===== src/rtl/bm_pkg.sv =====
// Shared types and sizing helpers for the bm serial transmitter.
package bm_pkg;

  typedef enum logic [1:0] {
    IDLE  = 2'd0,
    SHIFT = 2'd1,
    GAP   = 2'd2
  } state_e;

  // One counter serves both the bit count and the gap count, so it must cover the larger span.
  function automatic int unsigned cnt_width(input int unsigned w, input int unsigned g);
    int unsigned m;
    m = (w > g + 1) ? w : g + 1;
    return (m <= 2) ? 1 : $clog2(m);
  endfunction

  localparam int unsigned DEF_WIDTH      = 8;
  localparam int unsigned DEF_GAP_CYCLES = 1;
  localparam int unsigned DEF_CNT_W      = cnt_width(DEF_WIDTH, DEF_GAP_CYCLES);

endpackage


===== src/rtl/bm_mod_counter.sv =====
// Loadable down-counter that saturates at zero; load wins over decrement.
module bm_mod_counter #(
  parameter int CW = 3
) (
  input  logic          clk_i,
  input  logic          rst_i,
  input  logic          load_i,
  input  logic [CW-1:0] load_val_i,
  input  logic          en_i,
  output logic [CW-1:0] cnt_o,
  output logic          zero_o
);

  logic [CW-1:0] cnt_q;
  logic [CW-1:0] cnt_d;

  always_comb begin
    cnt_d = cnt_q;
    if (load_i) begin
      cnt_d = load_val_i;
    end else if (en_i && (cnt_q != '0)) begin
      cnt_d = cnt_q - CW'(1);
    end
  end

  always_ff @(posedge clk_i or posedge rst_i) begin
    if (rst_i) begin
      cnt_q <= '0;
    end else begin
      cnt_q <= cnt_d;
    end
  end

  assign cnt_o  = cnt_q;
  assign zero_o = (cnt_q == '0);

endmodule


===== src/rtl/bm_serial_tx.sv =====
// Parallel-to-serial transmitter: first bit on dout the cycle after the accepting edge.
// All outputs except load_ready are registered so the downstream sampler sees no glitches.
module bm_serial_tx #(
  parameter int   WIDTH      = 8,
  parameter int   MSB_FIRST  = 1,
  parameter int   GAP_CYCLES = 1,
  parameter logic IDLE_LEVEL = 1'b0
) (
  input  logic             c,
  input  logic             rst,
  input  logic [WIDTH-1:0] din_par,
  input  logic             load_valid,
  output logic             load_ready,
  output logic             dout,
  output logic             dout_valid,
  output logic             frame_start,
  output logic             frame_done
);

  import bm_pkg::*;

  localparam int CW = cnt_width(WIDTH, GAP_CYCLES);
  localparam logic [CW-1:0] SHIFT_LD = CW'(WIDTH - 1);
  localparam logic [CW-1:0] GAP_LD   = (GAP_CYCLES > 0) ? CW'(GAP_CYCLES - 1) : '0;

  state_e           state_q, state_d;
  logic [WIDTH-1:0] sreg_q, sreg_d;
  logic             dout_q, dout_d;
  logic             vld_q, vld_d;
  logic             fs_q, fs_d;
  logic             fd_q, fd_d;

  logic             cnt_load, cnt_en, cnt_zero;
  logic [CW-1:0]    cnt_val, cnt;
  logic [WIDTH-1:0] src, src_next;
  logic             src_head;

  bm_mod_counter #(.CW(CW)) u_cnt (
    .clk_i      (c),
    .rst_i      (rst),
    .load_i     (cnt_load),
    .load_val_i (cnt_val),
    .en_i       (cnt_en),
    .cnt_o      (cnt),
    .zero_o     (cnt_zero)
  );

  // The bit leaving next comes from din_par on the accepting edge, otherwise from the shift register.
  always_comb begin
    src      = (state_q == IDLE) ? din_par : sreg_q;
    src_head = (MSB_FIRST != 0) ? src[WIDTH-1] : src[0];
    src_next = (MSB_FIRST != 0) ? {src[WIDTH-2:0], 1'b0} : {1'b0, src[WIDTH-1:1]};
  end

  always_comb begin
    state_d  = state_q;
    sreg_d   = sreg_q;
    dout_d   = IDLE_LEVEL;
    vld_d    = 1'b0;
    fs_d     = 1'b0;
    fd_d     = 1'b0;
    cnt_load = 1'b0;
    cnt_val  = SHIFT_LD;
    cnt_en   = 1'b0;
    case (state_q)
      IDLE: begin
        if (load_valid) begin
          state_d  = SHIFT;
          cnt_load = 1'b1;
          cnt_val  = SHIFT_LD;
          sreg_d   = src_next;
          dout_d   = src_head;
          vld_d    = 1'b1;
          fs_d     = 1'b1;
        end
      end
      SHIFT: begin
        if (cnt_zero) begin
          if (GAP_CYCLES > 0) begin
            state_d  = GAP;
            cnt_load = 1'b1;
            cnt_val  = GAP_LD;
          end else begin
            state_d = IDLE;
          end
        end else begin
          cnt_en = 1'b1;
          sreg_d = src_next;
          dout_d = src_head;
          vld_d  = 1'b1;
          fd_d   = (cnt == CW'(1));
        end
      end
      GAP: begin
        if (cnt_zero) begin
          state_d = IDLE;
        end else begin
          cnt_en = 1'b1;
        end
      end
      default: state_d = IDLE;
    endcase
  end

  always_ff @(posedge c or posedge rst) begin
    if (rst) begin
      state_q <= IDLE;
      sreg_q  <= '0;
      dout_q  <= IDLE_LEVEL;
      vld_q   <= 1'b0;
      fs_q    <= 1'b0;
      fd_q    <= 1'b0;
    end else begin
      state_q <= state_d;
      sreg_q  <= sreg_d;
      dout_q  <= dout_d;
      vld_q   <= vld_d;
      fs_q    <= fs_d;
      fd_q    <= fd_d;
    end
  end

  assign load_ready  = (state_q == IDLE);
  assign dout        = dout_q;
  assign dout_valid  = vld_q;
  assign frame_start = fs_q;
  assign frame_done  = fd_q;

endmodule


===== config.mk =====
export PLATFORM = asap7
export DESIGN_NAME = bm_serial_tx
export DESIGN_NICKNAME = d
export VERILOG_FILES = /design/src/rtl/bm_pkg.sv /design/src/rtl/bm_mod_counter.sv /design/src/rtl/bm_serial_tx.sv
export SDC_FILE = /design/constraint.sdc
export NUM_CORES = 1
export LEC_CHECK = 0
export BUFFER_PORTS_ARGS = -buffer_cell BUFx2_ASAP7_75t_R
export CAP_MARGIN = 20
export CORE_MARGIN = 1.5
export CORE_UTILIZATION = 55
export CORNER = WC
export DETAILED_ROUTE_END_ITERATION = 8
export GPL_TIMING_DRIVEN = 0
export PLACE_DENSITY = 0.76
export SLEW_MARGIN = 30
export SYNTH_ARGS = -nofsm -noshare
export SYNTH_HDL_FRONTEND = slang
export SYNTH_SLANG_ARGS = --single-unit

===== constraint.sdc =====
# times in ps, capacitances in fF
create_clock -name c -period 435 [get_ports c]
set_input_delay 65.25 -clock c [delete_from_list [all_inputs] [get_ports c]]
set_output_delay 65.25 -clock c [all_outputs]
set_load 2 [all_outputs]

==> results of run 1 <==
[report_power, final]
group	switching, W	internal (W)	leakage [nW]
Clock	0.0000108	0.0000116	6.13
Sequential	0.0000133	0.0000590	38.0
Combinational	0.0000685	0.0000682	112
[through the flow]
| step | power, W | instances | worst slack (ps) | cell area [um2] |
|---|---|---|---|---|
| detailed placement | 0.000210 | 156 | 91.6 | 16.0 |
| floorplan | 0.000191 | 107 | 111 | 13.9 |
| CTS | 0.000232 | 160 | 52.7 | 16.4 |
| global placement | 0.000207 | 156 | 94.3 | 16.0 |
| global route | 0.000241 | 162 | 45.6 | 16.6 |
| finish | 0.000231 | 162 | 54.4 | 16.6 |
[final cells by class]
cell class                 instances  area [um2]  share of cell area
buffer                             5       0.787              0.0474
clock buffer                       4       0.394              0.0237
inverter                          13       0.729              0.0439
multi-input combinational         57        5.63               0.339
sequential                        16        6.07               0.365
tap                               34       0.991              0.0596
tie                               16       0.700              0.0421
timing repair buffer              17        1.33              0.0798
[sequential cells by signal, summed over array words and instances (netlist names)]
register / cells
u_cnt.cnt_o: 3
frame_done: 1
dout: 1
sreg_q: 7
state_q: 2
frame_start: 1
dout_valid: 1
[logic make-up after synthesis]
kind of cell / count (synthesis) / synth area share
and+or+nand+nor: 35 / 0.260
AOI/OAI and AO/OA: 22 / 0.165
buffers and inverters: 18 / 0.114
DFF: 16 / 0.458
other: 1 / 0.00330
[how the worst max path moves through the flow]
stage	from	end	slack [ps]	cells after the start
floorplan	state_q[0]$_DFFE_PP0P_	dout$_DFF_PP0_	111	6
global placement	u_cnt.cnt_o[0]$_DFFE_PP0P_	sreg_q[1]$_DFFE_PP0P_	94	4
detailed placement	u_cnt.cnt_o[0]$_DFFE_PP0P_	sreg_q[1]$_DFFE_PP0P_	92	4
CTS	state_q[0]$_DFFE_PP0P_	load_ready	53	4
global route	state_q[0]$_DFFE_PP0P_	load_ready	46	4
finish	state_q[0]$_DFFE_PP0P_	load_ready	54	4
[layout by cell type (no fill, tap or decap), drive strengths merged]
cell,count
DFFASRHQN,16
BUF,26
OR3,2
AND2,3
AND5,1
TIEHI,16
AND4,9
NAND2,9
AOI21,6
NOR2,4
AO21,11
AND3,6
OA21,4
OR4,1
INV,13
OAI21,1
[routing by layer]
metal  up-vias  GRT usage  share of wire
M1         365          -              -
M2         486      0.109           0.36
M3          68     0.0957           0.46
M4          12     0.0198           0.13
M5           0     0.0201          0.043
M6           0          0              0
M7           -          0              0
[critical path: stages (launching register included)]
cell,delay [ps]
DFFASRHQNx1,112
BUFx12f,41
AND2x4,33
BUFx12f,27
BUFx2,34
==> flow_summary.ini, run 1 <==
[status]
outcome = complete, no violations

[route]
drt-total-wl_um = 233
m4WireLength_um = 30
num_vias = 931
drt.antenna.violating_nets = 0
wl_m2_um = 85
drc = 0
drtIter0Drc = 54
wl_per_cell_um = 1.44
vias_per_cell = 5.75
wl_m3_um = 107
drtPass1Iterations = 2

[synthesis]
synth_area_leaders = DFFASRHQNx1 46%, AO21x1 7.3%, AND4x1 6.9%, AOI21x1 5.3%, NAND2x1 4.6%
synth_top_area_frac = 0.458
synth.yosys.seq_area_share = 0.458
yosys_warnings = 1
ys.flop_type = DFFASRHQNx1
synth_cells = 92
synth_area_um2 = 13.3
postSynth.asyncResetShare = 1.00
ys_top_cells_by_count = 16 x DFFASRHQNx1, 11 x AO21x1, 11 x INVx1
yosysMostFrequentCell = DFFASRHQNx1
syn_area_per_cell_um2 = 0.144
synth_cell_types = 23
ys_seq_elements = 16
synth_top_area_cell = DFFASRHQNx1

[floorplan]
die_h_um = 7.91
fp-row-count = 17
die_area_um2 = 62.5
initial_core_util = 0.594
coreArea_um2 = 22.3
io-pin-count = 16
die_w_um = 7.91

[final_layout]
drive_gt1_frac = 0.305
num_antenna_cells = 0
final_util = 0.745
synthToLayoutAreaGrowth_pct = 25.4
num-fill-cells = 124
final_nets = 140

[timing]
period_share = 0.875
maxSlewViolCount = 0
fin_crit_ps = 381
worst_slew_pin_slew_ps = 91.9
finalSetupTns_ps = 0
finalHoldWorstSlack_ps = 5.88
skew_ps = 4.94
finalSetupViolCount = 0
fmax_ghz = 2.63
slew_headroom = 0.713
hold_violations = 0
rsz0062_at_grt = false

[global_routing]
grt_max_degree = 17
grt_pass1_wl_um = 391
grt-ovfl-total = 0
grt_pass1_vias = 925
grtUsageTotal = 0.0498

[place]
io_buffers = 15
dp_hpwl_um = 177
routabilityCongestion = 0.481

[worst_setup_path]
worstReg2RegStart = u_cnt.cnt_o[1]$_DFFE_PP0P_
critPathCaptureType = output port
reg2reg_depth = 5
crit_arrival_ps = 315
crit_fanout = 9
r2r-end = dout$_DFF_PP0_
critPathLaunchType = flop
critical_path_class = flop to output port
r2r_slack_ps = 85
required_ps = 370

[clock_tree]
postCtsSetupBuffers = 0
hold_buffers = 0
clk_pin_slew_ps = 45
cts.repair.resized = 0
clock-root-buffer = BUFx2
h-tree-depth = 1
clock_path_buffers = 2
cts.sinks = 16
cts_tree = done
clk-insertion-delay-late_ps = 65
cts_buffers = 3

[power_and_ir_drop]
cellLeakagePower_nw = 156
peakVddDrop_mv = 5.94
pwr_density_cell_nw_per_um2 = 13900

[job]
cap_violations = 0

[worst_hold_path]
hold_class = primary input to async pin
(Power assumes the default switching activity.)
==> inputs of run 2 (changes only) <==
Settings changed: CELL_PAD_IN_SITES_DETAIL_PLACEMENT set to 1, CELL_PAD_IN_SITES_GLOBAL_PLACEMENT set to 1, CORE_UTILIZATION 55 to 44.
==> run 2 against run 1 <==
Core utilization fell by 15 points. Clock power barely moved. Non-clock buffer count did not move. Critical path type unchanged. Largest cell class unchanged. Sequential power rose by 0.7%. Clock skew rose by 1.4 ps. Worst setup slack got worse by 5.3 ps.
==> flow_summary.ini, run 2 (synthesis gave the netlist of run 1 again) <==
[floorplan]
io-pin-count = 16
fp-row-count = 19
initial_core_util = 0.474
die_w_um = 8.49
die_h_um = 8.49
die_area_um2 = 72.0
coreArea_um2 = 28.0

[clock_tree]
clock-root-buffer = BUFx2
postCtsSetupBuffers = 0
clk-insertion-delay-late_ps = 65
cts.sinks = 16
cts_tree = done
cts.repair.resized = 0
clk_pin_slew_ps = 46
clock_path_buffers = 2
cts_buffers = 3
hold_buffers = 0
h-tree-depth = 1

[power_and_ir_drop]
total_power_w = 0.000232
clock_power_share = 0.097
pwr_density_cell_nw_per_um2 = 13900
pwr-share-seq = 0.314
sw_frac_of_total = 0.402
peakVddDrop_mv = 5.89
switching_power_w = 0.0000932
internal-power_w = 0.000139
p_comb_frac = 0.590
cellLeakagePower_nw = 155

[global_routing]
grt-ovfl-total = 0
grt_pass1_vias = 949
grt_max_degree = 17
grtUsageTotal = 0.0488
grt_pass1_wl_um = 439

[final_layout]
synthToLayoutAreaGrowth_pct = 26.1
layout_common_cells = 20 x BUFx2, 16 x DFFASRHQNx1, 16 x TIEHIx1
largest-register = sreg_q
final_nets = 140
num_antenna_cells = 0
largest_reg_flops = 7
drive_gt1_frac = 0.305
final_common_cell = BUFx2

[worst_setup_path]
critPathCaptureType = output port
critical_path_class = flop to output port
crit_top_cell = BUFx12f
crit_fanout = 9
cpPeakStageDelay_ps = 114
crit_arrival_ps = 321
cp_cell_sequence = BUFx12f > AND2x4 > BUFx12f > BUFx2
critPathLaunchType = flop
required_ps = 370
crit_path_top_delay_cell = DFFASRHQNx1

[timing]
finalSetupTns_ps = 0
finalSetupViolCount = 0
fin_crit_ps = 386
skew_ps = 6.34
slew_headroom = 0.700
rsz0062_at_grt = false
period_share = 0.887
hold_violations = 0
fmax_ghz = 2.59
worst_slew_pin_slew_ps = 95.9
maxSlewViolCount = 0
finalHoldWorstSlack_ps = 3.87

[route]
drc = 0
drtIter0Drc = 46
drt-total-wl_um = 266
num_vias = 932
drtPass1Iterations = 2
wl_per_cell_um = 1.60
vias_per_cell = 5.61
drt.antenna.violating_nets = 0

[status]
outcome = complete, no violations

[place]
io_buffers = 15
routabilityCongestion = 0.522
dp_hpwl_um = 198

[worst_hold_path]
hold_class = primary input to async pin

[job]
cap_violations = 0
## run 2: cell count changes in the layout (fill, tap and decap cells not counted)
cell	delta
BUFx4f	+1
BUFx6f	-1
## run 2: worst max-delay path, delay by kind of cell, from the launching register on
family / cells / cell delay (ps)
flip-flops: 1 / 114
buffers and inverters: 3 / 104
AND/OR/NAND/NOR: 1 / 33
## run 2: area by class of cell
| type | instances | area [um2] |
|---|---|---|
| Sequential cell | 16 | 6.07 |
| Tie cell | 16 | 0.700 |
| Multi-Input combinational cell | 57 | 5.63 |
| Clock buffer | 4 | 0.394 |
| Fill cell | 218 | 11.3 |
| Buffer | 5 | 0.787 |
| Timing Repair Buffer | 17 | 1.30 |
| Tap cell | 38 | 1.11 |
| Inverter | 13 | 0.729 |
## run 2: path summary, 6_finish.rpt
path	startpoint	endpoint	slack, ps	cells past startpoint
max reg2reg	u_cnt.cnt_o[0]$_DFFE_PP0P_	sreg_q[1]$_DFFE_PP0P_	75	4
min reg2reg	sreg_q[5]$_DFFE_PP0P_	sreg_q[5]$_DFFE_PP0P_	84	1
max	state_q[0]$_DFFE_PP0P_	load_ready	49	4
max in group asynchronous	rst	sreg_q[3]$_DFFE_PP0P_	315	4
min	rst	dout$_DFF_PP0_	4	2
min in group c	load_valid	frame_start$_DFF_PP0_	35	2
## run 2: per-stage QoR
| step | setup WS, ps | area (um2) | util | instances |
|---|---|---|---|---|
| after floorplan | 111 | 13.9 | - | 107 |
| after global placement | 87.7 | 16.1 | 0.576 | 160 |
| after detailed placement | 83.9 | 16.1 | 0.576 | 160 |
| after CTS | 47.8 | 16.5 | 0.590 | 164 |
| after global routing | 40.1 | 16.7 | 0.597 | 166 |
| final | 49.1 | 16.7 | 0.597 | 166 |
## run 2: power groups by stage
stage | sequential [W] | clock [W] | combinational [W]
3_3_place_gp | 0.0000732 | 0 | 0.000135
6_report | 0.0000728 | 0.0000224 | 0.000137
4_1_cts | 0.0000728 | 0.0000226 | 0.000138
3_5_place_dp | 0.0000738 | 0 | 0.000137
2_1_floorplan | 0.0000716 | 0 | 0.000120
5_1_grt | 0.0000739 | 0.0000238 | 0.000145
## run 2: layer usage
| layer | global-route usage | wire length [um] | vias to the layer above |
|---|---|---|---|
| M1 | - | - | 365 |
| M2 | 0.106 | 106 | 514 |
| M3 | 0.0960 | 126 | 44 |
| M4 | 0.0182 | 22 | 9 |
| M5 | 0.0179 | 10 | 0 |
| M6 | 0 | 0 | 0 |
| M7 | 0 | 0 | - |
==> inputs of run 3 (changes only) <==
Settings changed: SYNTH_HIERARCHICAL set to 1, SYNTH_MINIMUM_KEEP_SIZE set to 0.
==> run 3 against run 2 <==
Sequential share of layout area grew 1.1 points. Combinational power about the same. Worst hold slack improved by 22 ps. Clock skew decreased by 1.4 ps.
==> flow_summary.ini, run 3 <==
[synthesis]
ys_seq_elements = 16
synth_cell_types = 21
ys_top_cells_by_count = 16 x DFFASRHQNx1, 14 x INVx1, 12 x NOR2x1
yosysMostFrequentCell = DFFASRHQNx1
syn_area_per_cell_um2 = 0.138
synth_area_um2 = 12.7
synth_top_area_frac = 0.477
synth_cells = 92
synth_area_leaders = DFFASRHQNx1 48%, NOR2x1 8.3%, OA21x2 6.4%, AO21x1 6.2%, INVx1 4.8%
ys.flop_type = DFFASRHQNx1
yosys_warnings = 33
postSynth.asyncResetShare = 1.00
synth.yosys.seq_area_share = 0.477
synth_top_area_cell = DFFASRHQNx1

[clock_tree]
cts_tree = done
h-tree-depth = 1
clk-insertion-delay-late_ps = 64
cts.repair.resized = 0
clk_pin_slew_ps = 43
cts.sinks = 16
clock-root-buffer = BUFx2
clock_path_buffers = 2
cts_buffers = 3

[floorplan]
die_h_um = 8.38
coreArea_um2 = 27.4
initial_core_util = 0.464
io-pin-count = 16
die_w_um = 8.38
fp-row-count = 19
die_area_um2 = 70.1

[worst_setup_path]
cp_top_family = simple AND/OR/NAND/NOR gates
crit_top_cell = AND3x1
r2r_slack_ps = 12
crit_path_top_delay_cell = DFFASRHQNx1
cp-startpoint = u_cnt/cnt_o[0]$_DFFE_PP0P_
reg2reg_depth = 6
cp_num_cells = 6
critPathCaptureType = flop
crit_fanout = 6
required_ps = 478
critical_path_class = flop to flop
cp-endpoint = u_cnt/cnt_o[1]$_DFFE_PP0P_
critPathLaunchType = flop
crit_arrival_ps = 466
cpPeakStageDelay_ps = 125
r2r-end = u_cnt/cnt_o[1]$_DFFE_PP0P_
critPathBufInv = 1
worstReg2RegStart = u_cnt/cnt_o[0]$_DFFE_PP0P_
cp_cell_sequence = AND3x1 > AND3x1 > OR2x2 > INVx2 > AND5x1 > AO221x2

[timing]
hold_violations = 0
finalWorstSetupSlack_ps = 12.0
maxSlewViolCount = 0
finalSetupTns_ps = 0
rsz0062_at_grt = false
finalSetupViolCount = 0
slew_headroom = 0.473
fmax_ghz = 2.36
period_share = 0.972
skew_ps = 4.90
finalHoldWorstSlack_ps = 26.1
fin_crit_ps = 423
worst_slew_pin_slew_ps = 169

[global_routing]
grt-ovfl-total = 0
grt_max_degree = 14
grtUsageTotal = 0.0440
grt_pass1_vias = 863
grt_pass1_wl_um = 391

[route]
drc = 0
wl_m2_um = 89
drt.antenna.violating_nets = 0
vias_per_cell = 5.11
drtPass1Iterations = 2
m4WireLength_um = 23
wl_m3_um = 114
num_vias = 853
drt-total-wl_um = 235
drtIter0Drc = 21
wl_per_cell_um = 1.41

[power_and_ir_drop]
peakVddDrop_mv = 6.42
cellLeakagePower_nw = 143
total_power_w = 0.000233
pwr_density_cell_nw_per_um2 = 14400

[status]
outcome = complete, no violations

[final_layout]
layout_common_cells = 22 x BUFx2, 16 x DFFASRHQNx1, 16 x TIEHIx1
largest-register = sreg_q
final_nets = 141
synthToLayoutAreaGrowth_pct = 27.5
fin_area_um2 = 16.2
num_antenna_cells = 0
final_common_cell = BUFx2
drive_gt1_frac = 0.349
largest_reg_flops = 7
num-fill-cells = 224

[place]
routabilityCongestion = 0.494
place_area_um2 = 15.5
io_buffers = 15
dp_hpwl_um = 187
post-place-ws_ps = 8.53

[job]
cap_violations = 0

[worst_hold_path]
min_from = load_valid
hold_class = primary input to flop
[run 3: cell count changes in the layout (fill, tap and decap cells not counted), moves of 2 or more]
cell	delta
INVx1	+3
OA21x2	+4
INVx2	+3
AOI21x1	-6
BUFx12f	-2
NAND2x2	-2
BUFx6f	+3
NOR2x1	+8
AO21x1	-2
AND3x2	-2
AND4x1	-8
BUFx2	+2
OR3x1	-2
[run 3: worst min path at each step]
stage	to	slack, ps	cells past startpoint
3_5_place_dp	u_cnt/cnt_o[1]$_DFFE_PP0P_	77	2
5_1_grt	frame_start$_DFF_PP0_	19	2
4_1_cts	frame_start$_DFF_PP0_	24	2
3_3_place_gp	u_cnt/cnt_o[2]$_DFFE_PP0P_	77	2
2_1_floorplan	u_cnt/cnt_o[0]$_DFFE_PP0P_	48	1
6_report	frame_start$_DFF_PP0_	26	2
[run 3: worst register-to-register path, delay by kind of cell, from the launching register on]
| kind | cells | stage delay (ps) |
|---|---|---|
| and+or+nand+nor | 4 | 219 |
| AOI/OAI and AO/OA | 1 | 34 |
| DFF | 1 | 125 |
| buffers and inverters | 1 | 23 |
[run 3: logic make-up after synthesis]
| family | Yosys count | synth area share |
|---|---|---|
| flops | 16 | 0.477 |
| compound gates | 22 | 0.177 |
| simple gates | 30 | 0.221 |
| other cells | 2 | 0.00688 |
| xor+xnor | 1 | 0.0126 |
| buf+inv | 21 | 0.106 |
[run 3: repair_timing]
item | CTS | global route
endpoints found under the hold margin | 3 | 0
setup endpoints to repair | 0 | 1
setup buffers | 0 | 3
hold buffers | 1 | 0
[run 3: final cells by class]
cell class	count	area, um2	area share
Tap cell	38	1.11	0.0683
Inverter	17	0.787	0.0486
Multi-Input combinational cell	53	5.22	0.322
Tie cell	16	0.700	0.0432
Buffer	4	0.554	0.0342
Timing Repair Buffer	19	1.39	0.0854
Sequential cell	16	6.07	0.374
Clock buffer	4	0.394	0.0243
[run 3: metrics by stage]
step                 util  cells
floorplan               -    106
CTS                 0.583    164
global route        0.591    167
finish              0.591    167
detailed placement  0.566    159
global placement    0.566    159
[run 3: power by group]
| group | internal (W) | switching, W |
|---|---|---|
| logic | 0.0000726 | 0.0000655 |
| clock network | 0.0000116 | 0.0000105 |
| registers | 0.0000597 | 0.0000133 |
| total | 0.000144 | 0.0000893 |
[run 3: routing by layer]
metal | vias up | GRT usage | share of wire
M7 | - | 0 | 0
M6 | 0 | 0 | 0
M5 | 0 | 0.0139 | 0.030
M4 | 8 | 0.0238 | 0.098
M3 | 34 | 0.0909 | 0.49
M2 | 464 | 0.0861 | 0.38
M1 | 347 | - | -
